### config.mk
export PLATFORM = asap7
export DESIGN_NAME = mc_control
export DESIGN_NICKNAME = d
export VERILOG_FILES = /design/src/rtl/mc_control.sv
export SDC_FILE = /design/constraint.sdc
export NUM_CORES = 1
export LEC_CHECK = 0
export BUFFER_PORTS_ARGS = -buffer_cell BUFx2_ASAP7_75t_R
export CORE_MARGIN = 1
export CORE_UTILIZATION = 25
export CORNER = BC
export CTS_BUF_LIST = BUFx16f_ASAP7_75t_R
export CTS_CLUSTER_DIAMETER = 5
export CTS_CLUSTER_SIZE = 24
export DETAILED_ROUTE_END_ITERATION = 10
export SLEW_MARGIN = 0
export SYNTH_ARGS = -nofsm -noshare
export SYNTH_HDL_FRONTEND = slang
export SYNTH_SLANG_ARGS = --single-unit
### constraint.sdc
# times in ps, capacitances in fF
create_clock -name clk -period 255 [get_ports clk]
set_input_delay 51 -clock clk [delete_from_list [all_inputs] [get_ports clk]]
set_output_delay 51 -clock clk [all_outputs]
set_load 3 [all_outputs]
### src/rtl/mc_control.sv
// Multicycle MIPS control FSM: sequences the datapath over fetch/decode/execute/memory/writeback.
// Outputs are combinational from state (plus zero/mem_ready); illegal is registered; stalls on mem_ready.
module mc_control #(
    parameter int COUNT_W = 32
) (
    input  logic               clk,
    input  logic               rst_n,
    input  logic [5:0]         op,
    input  logic               zero,
    input  logic               mem_ready,
    output logic               mem_read,
    output logic               mem_write,
    output logic               i_or_d,
    output logic               ir_write,
    output logic               pc_write,
    output logic               reg_write,
    output logic               alu_src_a,
    output logic [1:0]         alu_src_b,
    output logic [1:0]         alu_op,
    output logic [1:0]         pc_source,
    output logic               reg_dst,
    output logic               mem_to_reg,
    output logic               illegal,
    output logic [COUNT_W-1:0] instr_count,
    output logic [3:0]         state
);

    localparam logic [5:0] OP_RTYPE = 6'h00;
    localparam logic [5:0] OP_LW    = 6'h23;
    localparam logic [5:0] OP_SW    = 6'h2B;
    localparam logic [5:0] OP_BEQ   = 6'h04;
    localparam logic [5:0] OP_ADDI  = 6'h08;
    localparam logic [5:0] OP_J     = 6'h02;

    typedef enum logic [3:0] {
        FETCH    = 4'd0,
        DECODE   = 4'd1,
        MEM_ADDR = 4'd2,
        MEM_RD   = 4'd3,
        MEM_WB   = 4'd4,
        MEM_WR   = 4'd5,
        R_EX     = 4'd6,
        R_WB     = 4'd7,
        BRANCH   = 4'd8,
        JUMP     = 4'd9,
        I_EX     = 4'd10,
        I_WB     = 4'd11
    } state_e;

    state_e             state_q, state_d;
    logic               illegal_q, illegal_d;
    logic [COUNT_W-1:0] count_q, count_d;
    logic               retire;

    logic       mem_read_c, mem_write_c, i_or_d_c, ir_write_c, pc_write_c, reg_write_c;
    logic       alu_src_a_c, reg_dst_c, mem_to_reg_c;
    logic [1:0] alu_src_b_c, alu_op_c, pc_source_c;

    always_comb begin
        state_d      = state_q;
        illegal_d    = 1'b0;
        retire       = 1'b0;
        mem_read_c   = 1'b0;
        mem_write_c  = 1'b0;
        i_or_d_c     = 1'b0;
        ir_write_c   = 1'b0;
        pc_write_c   = 1'b0;
        reg_write_c  = 1'b0;
        alu_src_a_c  = 1'b0;
        alu_src_b_c  = 2'b00;
        alu_op_c     = 2'b00;
        pc_source_c  = 2'b00;
        reg_dst_c    = 1'b0;
        mem_to_reg_c = 1'b0;

        case (state_q)
            FETCH: begin
                mem_read_c  = 1'b1;
                alu_src_b_c = 2'b01;
                ir_write_c  = mem_ready;
                pc_write_c  = mem_ready;
                if (mem_ready) state_d = DECODE;
            end
            DECODE: begin
                alu_src_b_c = 2'b11;
                case (op)
                    OP_LW, OP_SW: state_d = MEM_ADDR;
                    OP_RTYPE:     state_d = R_EX;
                    OP_BEQ:       state_d = BRANCH;
                    OP_J:         state_d = JUMP;
                    OP_ADDI:      state_d = I_EX;
                    default: begin
                        state_d   = FETCH;
                        illegal_d = 1'b1;
                    end
                endcase
            end
            MEM_ADDR: begin
                alu_src_a_c = 1'b1;
                alu_src_b_c = 2'b10;
                state_d     = (op == OP_SW) ? MEM_WR : MEM_RD;
            end
            MEM_RD: begin
                mem_read_c = 1'b1;
                i_or_d_c   = 1'b1;
                if (mem_ready) state_d = MEM_WB;
            end
            MEM_WB: begin
                reg_write_c  = 1'b1;
                mem_to_reg_c = 1'b1;
                retire       = 1'b1;
                state_d      = FETCH;
            end
            MEM_WR: begin
                mem_write_c = 1'b1;
                i_or_d_c    = 1'b1;
                if (mem_ready) begin
                    retire  = 1'b1;
                    state_d = FETCH;
                end
            end
            R_EX: begin
                alu_src_a_c = 1'b1;
                alu_op_c    = 2'b10;
                state_d     = R_WB;
            end
            R_WB: begin
                reg_write_c = 1'b1;
                reg_dst_c   = 1'b1;
                retire      = 1'b1;
                state_d     = FETCH;
            end
            I_EX: begin
                alu_src_a_c = 1'b1;
                alu_src_b_c = 2'b10;
                state_d     = I_WB;
            end
            I_WB: begin
                reg_write_c = 1'b1;
                retire      = 1'b1;
                state_d     = FETCH;
            end
            BRANCH: begin
                alu_src_a_c = 1'b1;
                alu_op_c    = 2'b01;
                pc_source_c = 2'b01;
                pc_write_c  = zero;
                retire      = 1'b1;
                state_d     = FETCH;
            end
            JUMP: begin
                pc_source_c = 2'b10;
                pc_write_c  = 1'b1;
                retire      = 1'b1;
                state_d     = FETCH;
            end
            default: state_d = FETCH;
        endcase
    end

    always_ff @(posedge clk or negedge rst_n) begin
        if (!rst_n) begin
            state_q   <= FETCH;
            illegal_q <= 1'b0;
            count_q   <= '0;
        end else begin
            state_q   <= state_d;
            illegal_q <= illegal_d;
            count_q   <= count_d;
        end
    end

    assign count_d = count_q + {{(COUNT_W-1){1'b0}}, retire};

    // Reset gates the decode directly so strobes drop the instant rst_n falls, not at the next edge.
    assign mem_read    = rst_n & mem_read_c;
    assign mem_write   = rst_n & mem_write_c;
    assign i_or_d      = rst_n & i_or_d_c;
    assign ir_write    = rst_n & ir_write_c;
    assign pc_write    = rst_n & pc_write_c;
    assign reg_write   = rst_n & reg_write_c;
    assign alu_src_a   = rst_n & alu_src_a_c;
    assign alu_src_b   = rst_n ? alu_src_b_c : 2'b00;
    assign alu_op      = rst_n ? alu_op_c    : 2'b00;
    assign pc_source   = rst_n ? pc_source_c : 2'b00;
    assign reg_dst     = rst_n & reg_dst_c;
    assign mem_to_reg  = rst_n & mem_to_reg_c;
    assign illegal     = illegal_q;
    assign instr_count = count_q;
    assign state       = state_q;

endmodule

---- Word-level counts from Yosys, hierarchy flattened ----
Index checks and enable logic that the tools add are counted.
storage, ports and cells
  output and inout port bits .............. 52
  word-level logic and storage cells ...... 68
  flip-flop bits (word level) ............. 37
operators by class
  reduce and logical (&&, ||, !) cells .... 11
  add/sub/neg operators ................... 1
  mux-type cells .......................... 25
  eq/ne operators ......................... 19
  bitwise operators ....................... 9
operators by type and width
  kind                count
  $add 32x1->32       1
  $pmux 4 s7          1
  $pmux 4 s5          1
  $eq 4x3->1 const B  4
  $eq 4x4->1 const B  4
  $eq 6x6->1 const B  2
  $mux 4              3
  $mux 1              11
  $and 1x1->1         9
  $eq 4x2->1 const B  2
  $pmux 2 s2          2
  $reduce_or 2->1     4
  $eq 6x2->1 const B  1
  $eq 6x3->1 const B  1
  $eq 6x4->1 const B  1
  $logic_not 6->1     1
  $mux 2              3
  $ne 2x2->1 const B  3
  $pmux 2 s3          1
  $reduce_or 6->1     1
  $reduce_or 5->1     1
  $eq 4x1->1 const B  1
  $logic_not 4->1     1
  $reduce_or 4->1     1
  5 further kinds     5

---- Longest topological paths before layout ----
Gate-level depths: netlist (run 1).
  depth in word-level cells ............... 4
  mapped depth ............................ 7

---- Worst setup path after synthesis (run 1) ----
No wires, ideal clock.
  path kind ............................... flip-flop to flip-flop
  from .................................... reg count_q[2] (netlist: instr_count[2])
  to ...................................... reg count_q[19] (netlist: instr_count[19])
  cell stages (with the launch flop) ...... 7
  path slack .............................. 30.9 ps
  setup time .............................. 15.4 ps
  data required time ...................... 239.6 ps
  buffers on the path ..................... 1
  arrival ................................. 208.7 ps
  cells stage by stage .................... DFFASRHQNx1 -> OR5x2 -> OR4x1 -> OR3x1 -> BUFx6f -> OR5x1 -> XNOR2x1
on the way
  cells in the longest elaborated chain, start to end .. 1
RTL lines
  item                    line  source
  from (decl)             52    logic [COUNT_W-1:0] count_q, count_d;
  from (signal assigned)  169   count_q <= count_d;
  $add 32x1->32           173   assign count_d = count_q + {{(COUNT_W-1){1'b0}}, retire};
  named net count_d[19]   52
The timed path passes the listed nets, and every way through them passes these cells.
A chain may end at the register's enable or synchronous reset.

---- Worst setup path after layout (run 1) ----
  from .................................... reg state_q[3] (netlist: state[3])
  to ...................................... out reg_write
on the way
  cells in the longest elaborated chain, start to end .. 4
  elaborated cells between the ends (all ways) .. 6
  those cells by class .................... eq/ne: 3; mux: 1; bitwise: 1; reduce/logical: 1
RTL lines
  item                                             line  source
  from (decl)                                      50    state_e state_q, state_d;
  from (signal assigned)                           167   state_q <= state_d;
  $eq 4x3->1 / $eq 4x4->1 (equally long branches)  76    case (state_q)
  $reduce_or 3->1 (no line) (*)                    n/a
  $mux 1 (*)                                       76
  $and 1x1->1 (*)                                  181   assign reg_write = rst_n & reg_write_c;
  to (decl)                                        16    output logic reg_write,
Mark *: on every way between the ends. The rest lies on a longest branch, timed or not.

==> results of run 1 <==
[flip-flops by register name, summed over array words and instances, names as in the netlist]
name and count:
state 4, illegal 1, instr_count 32
[where the power goes]
group,internal (W),switching (W)
clock network,0.000184,0.0000963
registers,0.000309,0.0000688
logic,0.000333,0.000350
total,0.000826,0.000515
[Yosys cell counts (2+ instances only)]
master / n / area [µm²]
NAND2x1: 5 / 0.437
BUFx2: 10 / 0.729
AND2x2: 10 / 0.875
OR3x2: 6 / 0.612
AND3x1: 7 / 0.612
XNOR2x2: 19 / 3.05
OAI21x1: 3 / 0.350
NOR2x1: 9 / 0.787
XNOR2x1: 12 / 2.10
INVx1: 42 / 1.84
BUFx6f: 2 / 0.292
XOR2x2: 3 / 0.481
AND4x1: 9 / 0.919
OR2x2: 7 / 0.612
OR4x1: 9 / 0.919
AO32x1: 2 / 0.233
DFFASRHQNx1: 37 / 14.0
OA211x2: 4 / 0.467
OR3x1: 17 / 1.49
OR5x1: 11 / 1.28
AO21x1: 9 / 0.787
OR5x2: 2 / 0.262
[routing by layer]
| layer | global-route usage | vias to the layer above |
|---|---|---|
| M7 | 0 | - |
| M6 | 0 | 0 |
| M5 | 0.0117 | 0 |
| M4 | 0.0191 | 26 |
| M3 | 0.0937 | 112 |
| M2 | 0.109 | 1388 |
| M1 | - | 974 |
[through the flow]
stage               instances  setup WS, ps
floorplan                 279          30.9
global placement          424          29.3
detailed placement        424          27.0
CTS                       432          4.30
global route              435         0.280
finish                    435          5.61
[placed cells by master (no fill, tap or decap)]
master        n
INVx2         1
OR3x1        17
DFFASRHQNx1  37
XNOR2x2      19
INVx1        42
OR5x2         2
BUFx16f       5
AO221x2       1
XOR2x2        3
AOI21x1       1
OR3x2         6
OA21x2        1
TIEHIx1      37
AO31x2        1
INVx3         1
OR3x4         1
AND2x2       10
OAI21x1       3
BUFx3        13
MAJx2         1
OR4x1         9
AND3x1        7
OA211x2       4
OR2x2         7
NAND2x1       5
INVx4         1
AO21x1        9
NOR2x1        9
OR5x1        11
BUFx2        61
OR4x2         1
AO32x1        2
AND4x1        9
XNOR2x1      12
[how the worst max path moves through the flow]
stage / slack (ps) / cells past startpoint / end
after global placement: 29 / 5 / instr_count[30]$_DFF_PN0_
after detailed placement: 27 / 5 / instr_count[31]$_DFF_PN0_
after global routing: 0.3 / 5 / reg_write
after floorplan: 31 / 6 / instr_count[19]$_DFF_PN0_
after CTS: 4 / 5 / reg_write
final: 6 / 5 / reg_write
[worst max-delay path, cell delays in order (launching register included)]
cell         delay (ps)
DFFASRHQNx1          63
BUFx3                29
XOR2x2               25
AO32x1               17
AND2x2               15
BUFx2                16
[logic make-up after synthesis]
| group | Yosys count |
|---|---|
| compound gates | 22 |
| simple gates | 94 |
| fa+ha+maj | 1 |
| buf+inv | 54 |
| other cells | 1 |
| flops | 37 |
| xor+xnor | 34 |
[final cells by class]
class,count,share of cell area
Multi-Input combinational cell,151,0.387
Sequential cell,37,0.314
Timing Repair Buffer,74,0.125
Tap cell,86,0.0562
Inverter,42,0.0411
Tie cell,37,0.0362
Clock buffer,5,0.0359
Clock inverter,3,0.00490
==> impl_metrics.tcl, run 1 <==
set metrics [dict create \
    multi_input_area_um2 17.3 \
    drt_iter0_drc 44 \
    nNetsFinal 358 \
    io_pins 62 \
    clock_latency_ps 32 \
    cts_hold_buf 0 \
    post_cts_resized 0 \
    grt_pass1_vias 2359 \
    required_ps 204 \
    cp_max_fo 9 \
    die-width_um 13.7 \
    ir_drop_uv 6810 \
    r2r_cells 5 \
    cp-start-kind "flip-flop" \
    syn2layout_area_growth_pct 30.6 \
    grt_first_pass_wirelength_um 1180 \
    crit_type "flip-flop to primary output" \
    power_density_nw_per_um2 30000 \
    globalRouteOverflowTotal 0 \
    fp.dieH_um 13.7 \
    synth-simple-area-share 0.265 \
    postLayoutCellArea_um2 44.7 \
    synth-main-ff-cell "DFFASRHQNx1" \
    port_buffers 61 \
    wl_m2_um 300 \
    outcome "completed" \
    fin_worst_skew_ps 2.46 \
    final_hold_viol_count 0 \
    num_vias 2500 \
    wirelength_um 728 \
    synth_comb_area_leader "simple AND/OR/NAND/NOR gates" \
    wire_per_inst_um 1.67 \
    power_w 0.00134 \
    seqCellArea_um2 14.0 \
    end_kind "primary output" \
    worst_pin_slew_ps 88.9 \
    globalplace.congestion 0.555 \
    clkSlewWorstSetupHoldPaths_ps 8 \
    cts_root_buf "BUFx16f" \
    tns_ps 0 \
    drive_gt1_frac 0.398 \
    cts_tree "built" \
    dp_hpwl_um 563 \
    cts_buffer_depth 2 \
    holdWs_ps 21.7 \
    post-route-period-util 0.978 \
    min_path_type "primary input to async pin" \
    wl_m4_um 56 \
    highest_layer "M5" \
    maxSlewViolCount 0 \
    synth_compound_area_frac 0.0716 \
    syn_area_um2 34.2 \
    syn_avg_cell_area_um2 0.141 \
    synth_xor_xnor_area_share 0.165 \
    antenna_left 0 \
    rows 43 \
    placed_area_um2 42.6 \
    ys_types 30 \
    power_leakage_nw 26.2 \
    rr_endpoint "instr_count[19]$_DFF_PN0_" \
    crit_start "state[3]$_DFFE_PN0P_" \
    vias_per_cell 5.75 \
    synth-seq-area-share 0.410 \
    cts_buffers 5 \
    yosysWarnings 1 \
    period_minus_slack_ps 249 \
    cts_setup_buffers 0 \
    die-area_um2 188 \
    fin_util 0.330 \
    antenna_cells 0 \
    cap_violations 0 \
    dr.pass1.iters 3 \
    cts_max_level 2 \
    fillers 672 \
    wl_m3_um 356 \
    ys_ff_latch 37 \
    grt_usage 0.0478 \
    start_util 0.252 \
    max-slew-margin-rel 0.722 \
    finalSetupViolations 0 \
    core_um2 135 \
    worstPathArrival_ps 198 \
    remaining_drc_errors 0 \
    synthAdderAreaFrac 0.00384 \
    r2r_setup_slack_ps 24 \
    grt_max_degree 37 \
    postSynthCellCount 243 \
    cts_sinks 37 \
    async_reset_ff_frac 1.00 \
    rsz0062_at_grt "no" \
    clock.fmax_mhz 4010 \
    rr_startpoint "instr_count[1]$_DFF_PN0_" \
]
No activity file was read; power rests on OpenSTA's default activity.
==> run 2: changes to the inputs <==
--- a/config.mk
+++ b/config.mk
@@ -9,7 +9,6 @@
 export CORE_MARGIN = 1
 export CORE_UTILIZATION = 25
 export CORNER = BC
-export CTS_BUF_LIST = BUFx16f_ASAP7_75t_R
 export CTS_CLUSTER_DIAMETER = 5
 export CTS_CLUSTER_SIZE = 24
 export DETAILED_ROUTE_END_ITERATION = 10
==> run 2 against run 1 <==
Power fell by 9.7%. Die area did not move. Via count rose by 3.3%. Critical path type unchanged. Combinational power rose by 2%. Critical path depth did not move. Sequential power fell by 2%.
==> impl_metrics.tcl, run 2 (synthesis results as in run 1) <==
set metrics [dict create \
    grt_pass1_vias 2386 \
    clkPwrFrac 0.120 \
    fp.dieH_um 13.7 \
    crit_type "flip-flop to primary output" \
    switching_share 0.411 \
    wire_per_inst_um 1.67 \
    wl_m2_um 292 \
    antenna_left 0 \
    p_int_w 0.000714 \
    fillers 675 \
    start_util 0.252 \
    num_vias 2583 \
    crit_start "state[3]$_DFFE_PN0P_" \
    final_common_cell "BUFx2" \
    clock.fmax_mhz 3990 \
    power_leakage_nw 25.6 \
    cts_tree "built" \
    seq_power_share 0.306 \
    vias_per_cell 5.88 \
    drt_iter0_drc 43 \
    syn2layout_area_growth_pct 28.8 \
    remaining_drc_errors 0 \
    nNetsFinal 362 \
    fin_util 0.325 \
    max-slew-margin-rel 0.725 \
    worst_pin_slew_ps 88.1 \
    power_density_nw_per_um2 27500 \
    ir_drop_uv 6130 \
    clock_latency_ps 42 \
    fin_worst_skew_ps 2.62 \
    cp_max_fo 8 \
    dp_hpwl_um 563 \
    required_ps 204 \
    highest_layer "M5" \
    wirelength_um 735 \
    cts_root_buf "BUFx4" \
    rr_startpoint "instr_count[1]$_DFF_PN0_" \
    dr.pass1.iters 3 \
    wl_m3_um 364 \
    maxSlewViolCount 0 \
    cts_max_level 2 \
    final_hold_viol_count 0 \
    cap_violations 0 \
    cp-start-kind "flip-flop" \
    finalSetupViolations 0 \
    wl_m4_um 64 \
    rows 43 \
    io_pins 62 \
    port_buffers 61 \
    end_kind "primary output" \
    cts_buffers 5 \
    cts_buffer_depth 2 \
    globalplace.congestion 0.555 \
    holdWs_ps 8.97 \
    drive_gt1_frac 0.408 \
    p_switching_w 0.000497 \
    clkSlewWorstSetupHoldPaths_ps 17 \
    die-area_um2 188 \
    cts_sinks 37 \
    globalRouteOverflowTotal 0 \
    period_minus_slack_ps 251 \
    antenna_cells 0 \
    grt_usage 0.0478 \
    largest_register_ffs 32 \
    post-route-period-util 0.983 \
    rsz0062_at_grt "yes" \
    core_um2 135 \
    min_path_type "primary input to async pin" \
    grt_first_pass_wirelength_um 1190 \
    mostFrequentLayoutCells "61 x BUFx2, 42 x INVx1, 37 x DFFASRHQNx1, 37 x TIEHIx1, 19 x XNOR2x2" \
    die-width_um 13.7 \
    worstPathArrival_ps 200 \
    outcome "completed" \
    grt_max_degree 37 \
    combPwrFrac 0.574 \
]
-- run 2: cell count changes in the layout (fill, tap and decap cells not counted) --
cell,delta
BUFx8,+1
BUFx4,+5
AND3x1,-1
INVx2,-1
BUFx16f,-5
AND3x2,+1
BUFx3,+4
-- run 2: critical path, stage by stage, from the launching register on --
cell and delay (ps):
DFFASRHQNx1 58, BUFx3 26, XOR2x2 25, AO32x1 17
AND2x2 15, BUFx2 16
-- run 2: power groups by stage --
stage | Clock (W) | Sequential, W | Combinational, W
after floorplan | 0 | 0.000366 | 0.000518
final | 0.000146 | 0.000370 | 0.000695
after global placement | 0 | 0.000381 | 0.000673
after global routing | 0.000155 | 0.000376 | 0.000727
after detailed placement | 0 | 0.000382 | 0.000674
after CTS | 0.000148 | 0.000371 | 0.000692
-- run 2: repair_timing --
item | CTS | global route
setup buffers | 5 | 2
hold buffers | 0 | 0
setup endpoints to repair | 7 | 2
hold endpoints to repair | 0 | 0
resized for setup | 1 | 0
-- run 2: stage by stage --
step | cell area, µm² | std cells | total power [W] | TNS (ps) | setup slack [ps]
6_report | 44.0 | 439 | 0.00121 | 0 | 4.39
5_1_grt | 44.0 | 439 | 0.00126 | -1.80 | -1.17
4_1_cts | 43.9 | 437 | 0.00121 | 0 | 2.37
3_5_place_dp | 42.6 | 424 | 0.00106 | 0 | 27.0
3_3_place_gp | 42.6 | 424 | 0.00105 | 0 | 29.3
2_1_floorplan | 35.8 | 279 | 0.000884 | 0 | 30.9
-- run 2: area by class of cell --
type / instances / area, µm² / share of cell area
clock inverter: 2 / 0.160 / 0.00364
tie: 37 / 1.62 / 0.0367
inverter: 42 / 1.84 / 0.0417
clock buffer: 6 / 0.685 / 0.0156
timing repair buffer: 78 / 5.93 / 0.135
multi-input combinational: 151 / 17.3 / 0.392
tap: 86 / 2.51 / 0.0569
sequential: 37 / 14.0 / 0.318
-- run 2: final timing paths --
kind	to	slack [ps]	cells after the start
setup / recovery	reg_write	4	5
hold / removal	state[2]$_DFFE_PN0P_	9	1
setup reg to reg	instr_count[19]$_DFF_PN0_	24	5
hold reg to reg	instr_count[31]$_DFF_PN0_	43	2
max in group asynchronous	instr_count[0]$_DFF_PN0_	183	2
min in group clk	illegal$_DFF_PN0_	42	4
-- run 2: routing by layer --
metal	vias up	global-route usage
M3	133	0.0951
M2	1441	0.109
M6	0	0
M7	-	0
M4	26	0.0191
M5	0	0.00956
M1	983	-
==> run 3: changes to the inputs <==
--- a/config.mk
+++ b/config.mk
@@ -7,11 +7,12 @@
 export LEC_CHECK = 0
 export BUFFER_PORTS_ARGS = -buffer_cell BUFx2_ASAP7_75t_R
 export CORE_MARGIN = 1
-export CORE_UTILIZATION = 25
+export CORE_UTILIZATION = 55
 export CORNER = BC
 export CTS_CLUSTER_DIAMETER = 5
 export CTS_CLUSTER_SIZE = 24
 export DETAILED_ROUTE_END_ITERATION = 10
+export PLACE_DENSITY = 0.82
 export SLEW_MARGIN = 0
 export SYNTH_ARGS = -nofsm -noshare
 export SYNTH_HDL_FRONTEND = slang
==> run 3 against run 2 <==
First-iteration DRC count down 2.3%. Flip-flop and latch count is the same. Design area fell by 2.4%. Combinational power down 1%. Core utilization increased by 40 points.
==> impl_metrics.tcl, run 3 (synthesis results as in run 1) <==
set metrics [dict create \
    cts_root_buf "BUFx2" \
    placed_area_um2 41.7 \
    grt_pass1_vias 2486 \
    crit_buf_inv 2 \
    cts_tree "built" \
    crit_type "flip-flop to primary output" \
    min_path_type "flip-flop to flip-flop" \
    place_ws_ps 26.9 \
    wl_m3_um 341 \
    grt_first_pass_wirelength_um 1100 \
    crit_slowest_cell "DFFASRHQNx1" \
    remaining_drc_errors 0 \
    tns_ps 0 \
    rows 28 \
    power_w 0.00122 \
    cp-start-kind "flip-flop" \
    rsz0062_at_grt "no" \
    antenna_cells 0 \
    port_buffers 61 \
    die-area_um2 97.7 \
    cp_slowest_stage_delay_ps 56 \
    start_util 0.578 \
    end_kind "primary output" \
    cp_max_fo 10 \
    wl_m4_um 71 \
    dp_hpwl_um 512 \
    core_um2 59.2 \
    required_ps 204 \
    antenna_left 0 \
    grt_usage 0.0857 \
    finalSetupViolations 0 \
    postLayoutCellArea_um2 43.0 \
    cts_buffers 5 \
    cts_max_level 2 \
    die-width_um 9.88 \
    mostFrequentLayoutCells "66 x BUFx2, 41 x INVx1, 37 x DFFASRHQNx1, 37 x TIEHIx1, 19 x XNOR2x2" \
    post-route-period-util 0.965 \
    power_leakage_nw 25.3 \
    grt_max_degree 38 \
    cts_buffer_depth 2 \
    fp.dieH_um 9.88 \
    cts_sinks 37 \
    clkSlewWorstSetupHoldPaths_ps 25 \
    syn2layout_area_growth_pct 25.7 \
    final_common_cell "BUFx2" \
    worstPathArrival_ps 195 \
    clock_latency_ps 38 \
    num_vias 2559 \
    power_density_nw_per_um2 28300 \
    vias_per_cell 6.32 \
    cap_violations 0 \
    layout_setup_ws_ps 9.02 \
    cts_hold_buf 0 \
    wirelength_um 665 \
    io_pins 62 \
    wl_m2_um 225 \
    dr.pass1.iters 4 \
    period_minus_slack_ps 246 \
    max-slew-margin-rel 0.741 \
    drive_gt1_frac 0.404 \
    outcome "completed" \
    globalRouteOverflowTotal 0 \
    drt_iter0_drc 42 \
    globalplace.congestion 0.572 \
    worst_pin_slew_ps 82.8 \
    wire_per_inst_um 1.64 \
    maxSlewViolCount 0 \
    largest_register_ffs 32 \
    crit_family "flip-flops" \
    final_hold_viol_count 0 \
    nNetsFinal 358 \
    ir_drop_uv 5850 \
    fin_worst_skew_ps 3.05 \
    clock.fmax_mhz 4070 \
    crit_chain "BUFx3 > XOR2x2 > AO32x1 > AND2x2 > BUFx2" \
]
==> run 3: tightest hold or removal path, stage by stage, from the launching register on <==
cell and delay, ps:
DFFASRHQNx1 41, INVx1 9, XNOR2x1 7
==> run 3: routing by layer <==
| layer | GRT usage | vias to the layer above | part of all wire |
|---|---|---|---|
| M7 | 0 | - | 0 |
| M6 | 0 | 0 | 0 |
| M5 | 0.0353 | 0 | 0.039 |
| M4 | 0.0314 | 29 | 0.11 |
| M3 | 0.181 | 166 | 0.51 |
| M2 | 0.171 | 1395 | 0.34 |
| M1 | - | 969 | - |
==> run 3: timing repair <==
action,4_1_cts,5_1_grt
gates resized for setup,1,2
setup endpoints to repair,3,1
setup buffers,2,1
pin swaps,0,0
==> run 3: worst paths after layout <==
kind / from / endpoint / slack (ps) / cells past startpoint
max: state[3]$_DFFE_PN0P_ / reg_write / 9 / 5
min: instr_count[31]$_DFF_PN0_ / instr_count[31]$_DFF_PN0_ / 42 / 2
max reg2reg: instr_count[1]$_DFF_PN0_ / instr_count[18]$_DFF_PN0_ / 22 / 5
min reg2reg: instr_count[31]$_DFF_PN0_ / instr_count[31]$_DFF_PN0_ / 42 / 2
max in group asynchronous: rst_n / instr_count[10]$_DFF_PN0_ / 185 / 2
min in group asynchronous: rst_n / illegal$_DFF_PN0_ / 45 / 2
==> run 3: through the flow <==
step / instances / utilization / hold slack [ps]
2_1_floorplan: 279 / - / 34.1
5_1_grt: 405 / 0.726 / 44.1
3_3_place_gp: 394 / 0.704 / 41.8
4_1_cts: 404 / 0.724 / 43.2
3_5_place_dp: 394 / 0.704 / 42.9
6_report: 405 / 0.726 / 42.5
==> run 3: final cells by class <==
class | count | area [µm²]
fillers | 327 | 16.2
repair buffers | 74 | 5.61
well taps | 56 | 1.63
flip-flops and latches | 37 | 14.0
inverters | 42 | 1.85
tie cells | 37 | 1.62
multi-input cells | 151 | 17.3
clock buffers | 8 | 0.948
==> run 3: where the power goes <==
part / internal (W) / switching [W]
Sequential: 0.000305 / 0.0000647
Combinational: 0.000332 / 0.000356
Clock: 0.0000879 / 0.0000705
Total: 0.000725 / 0.000491
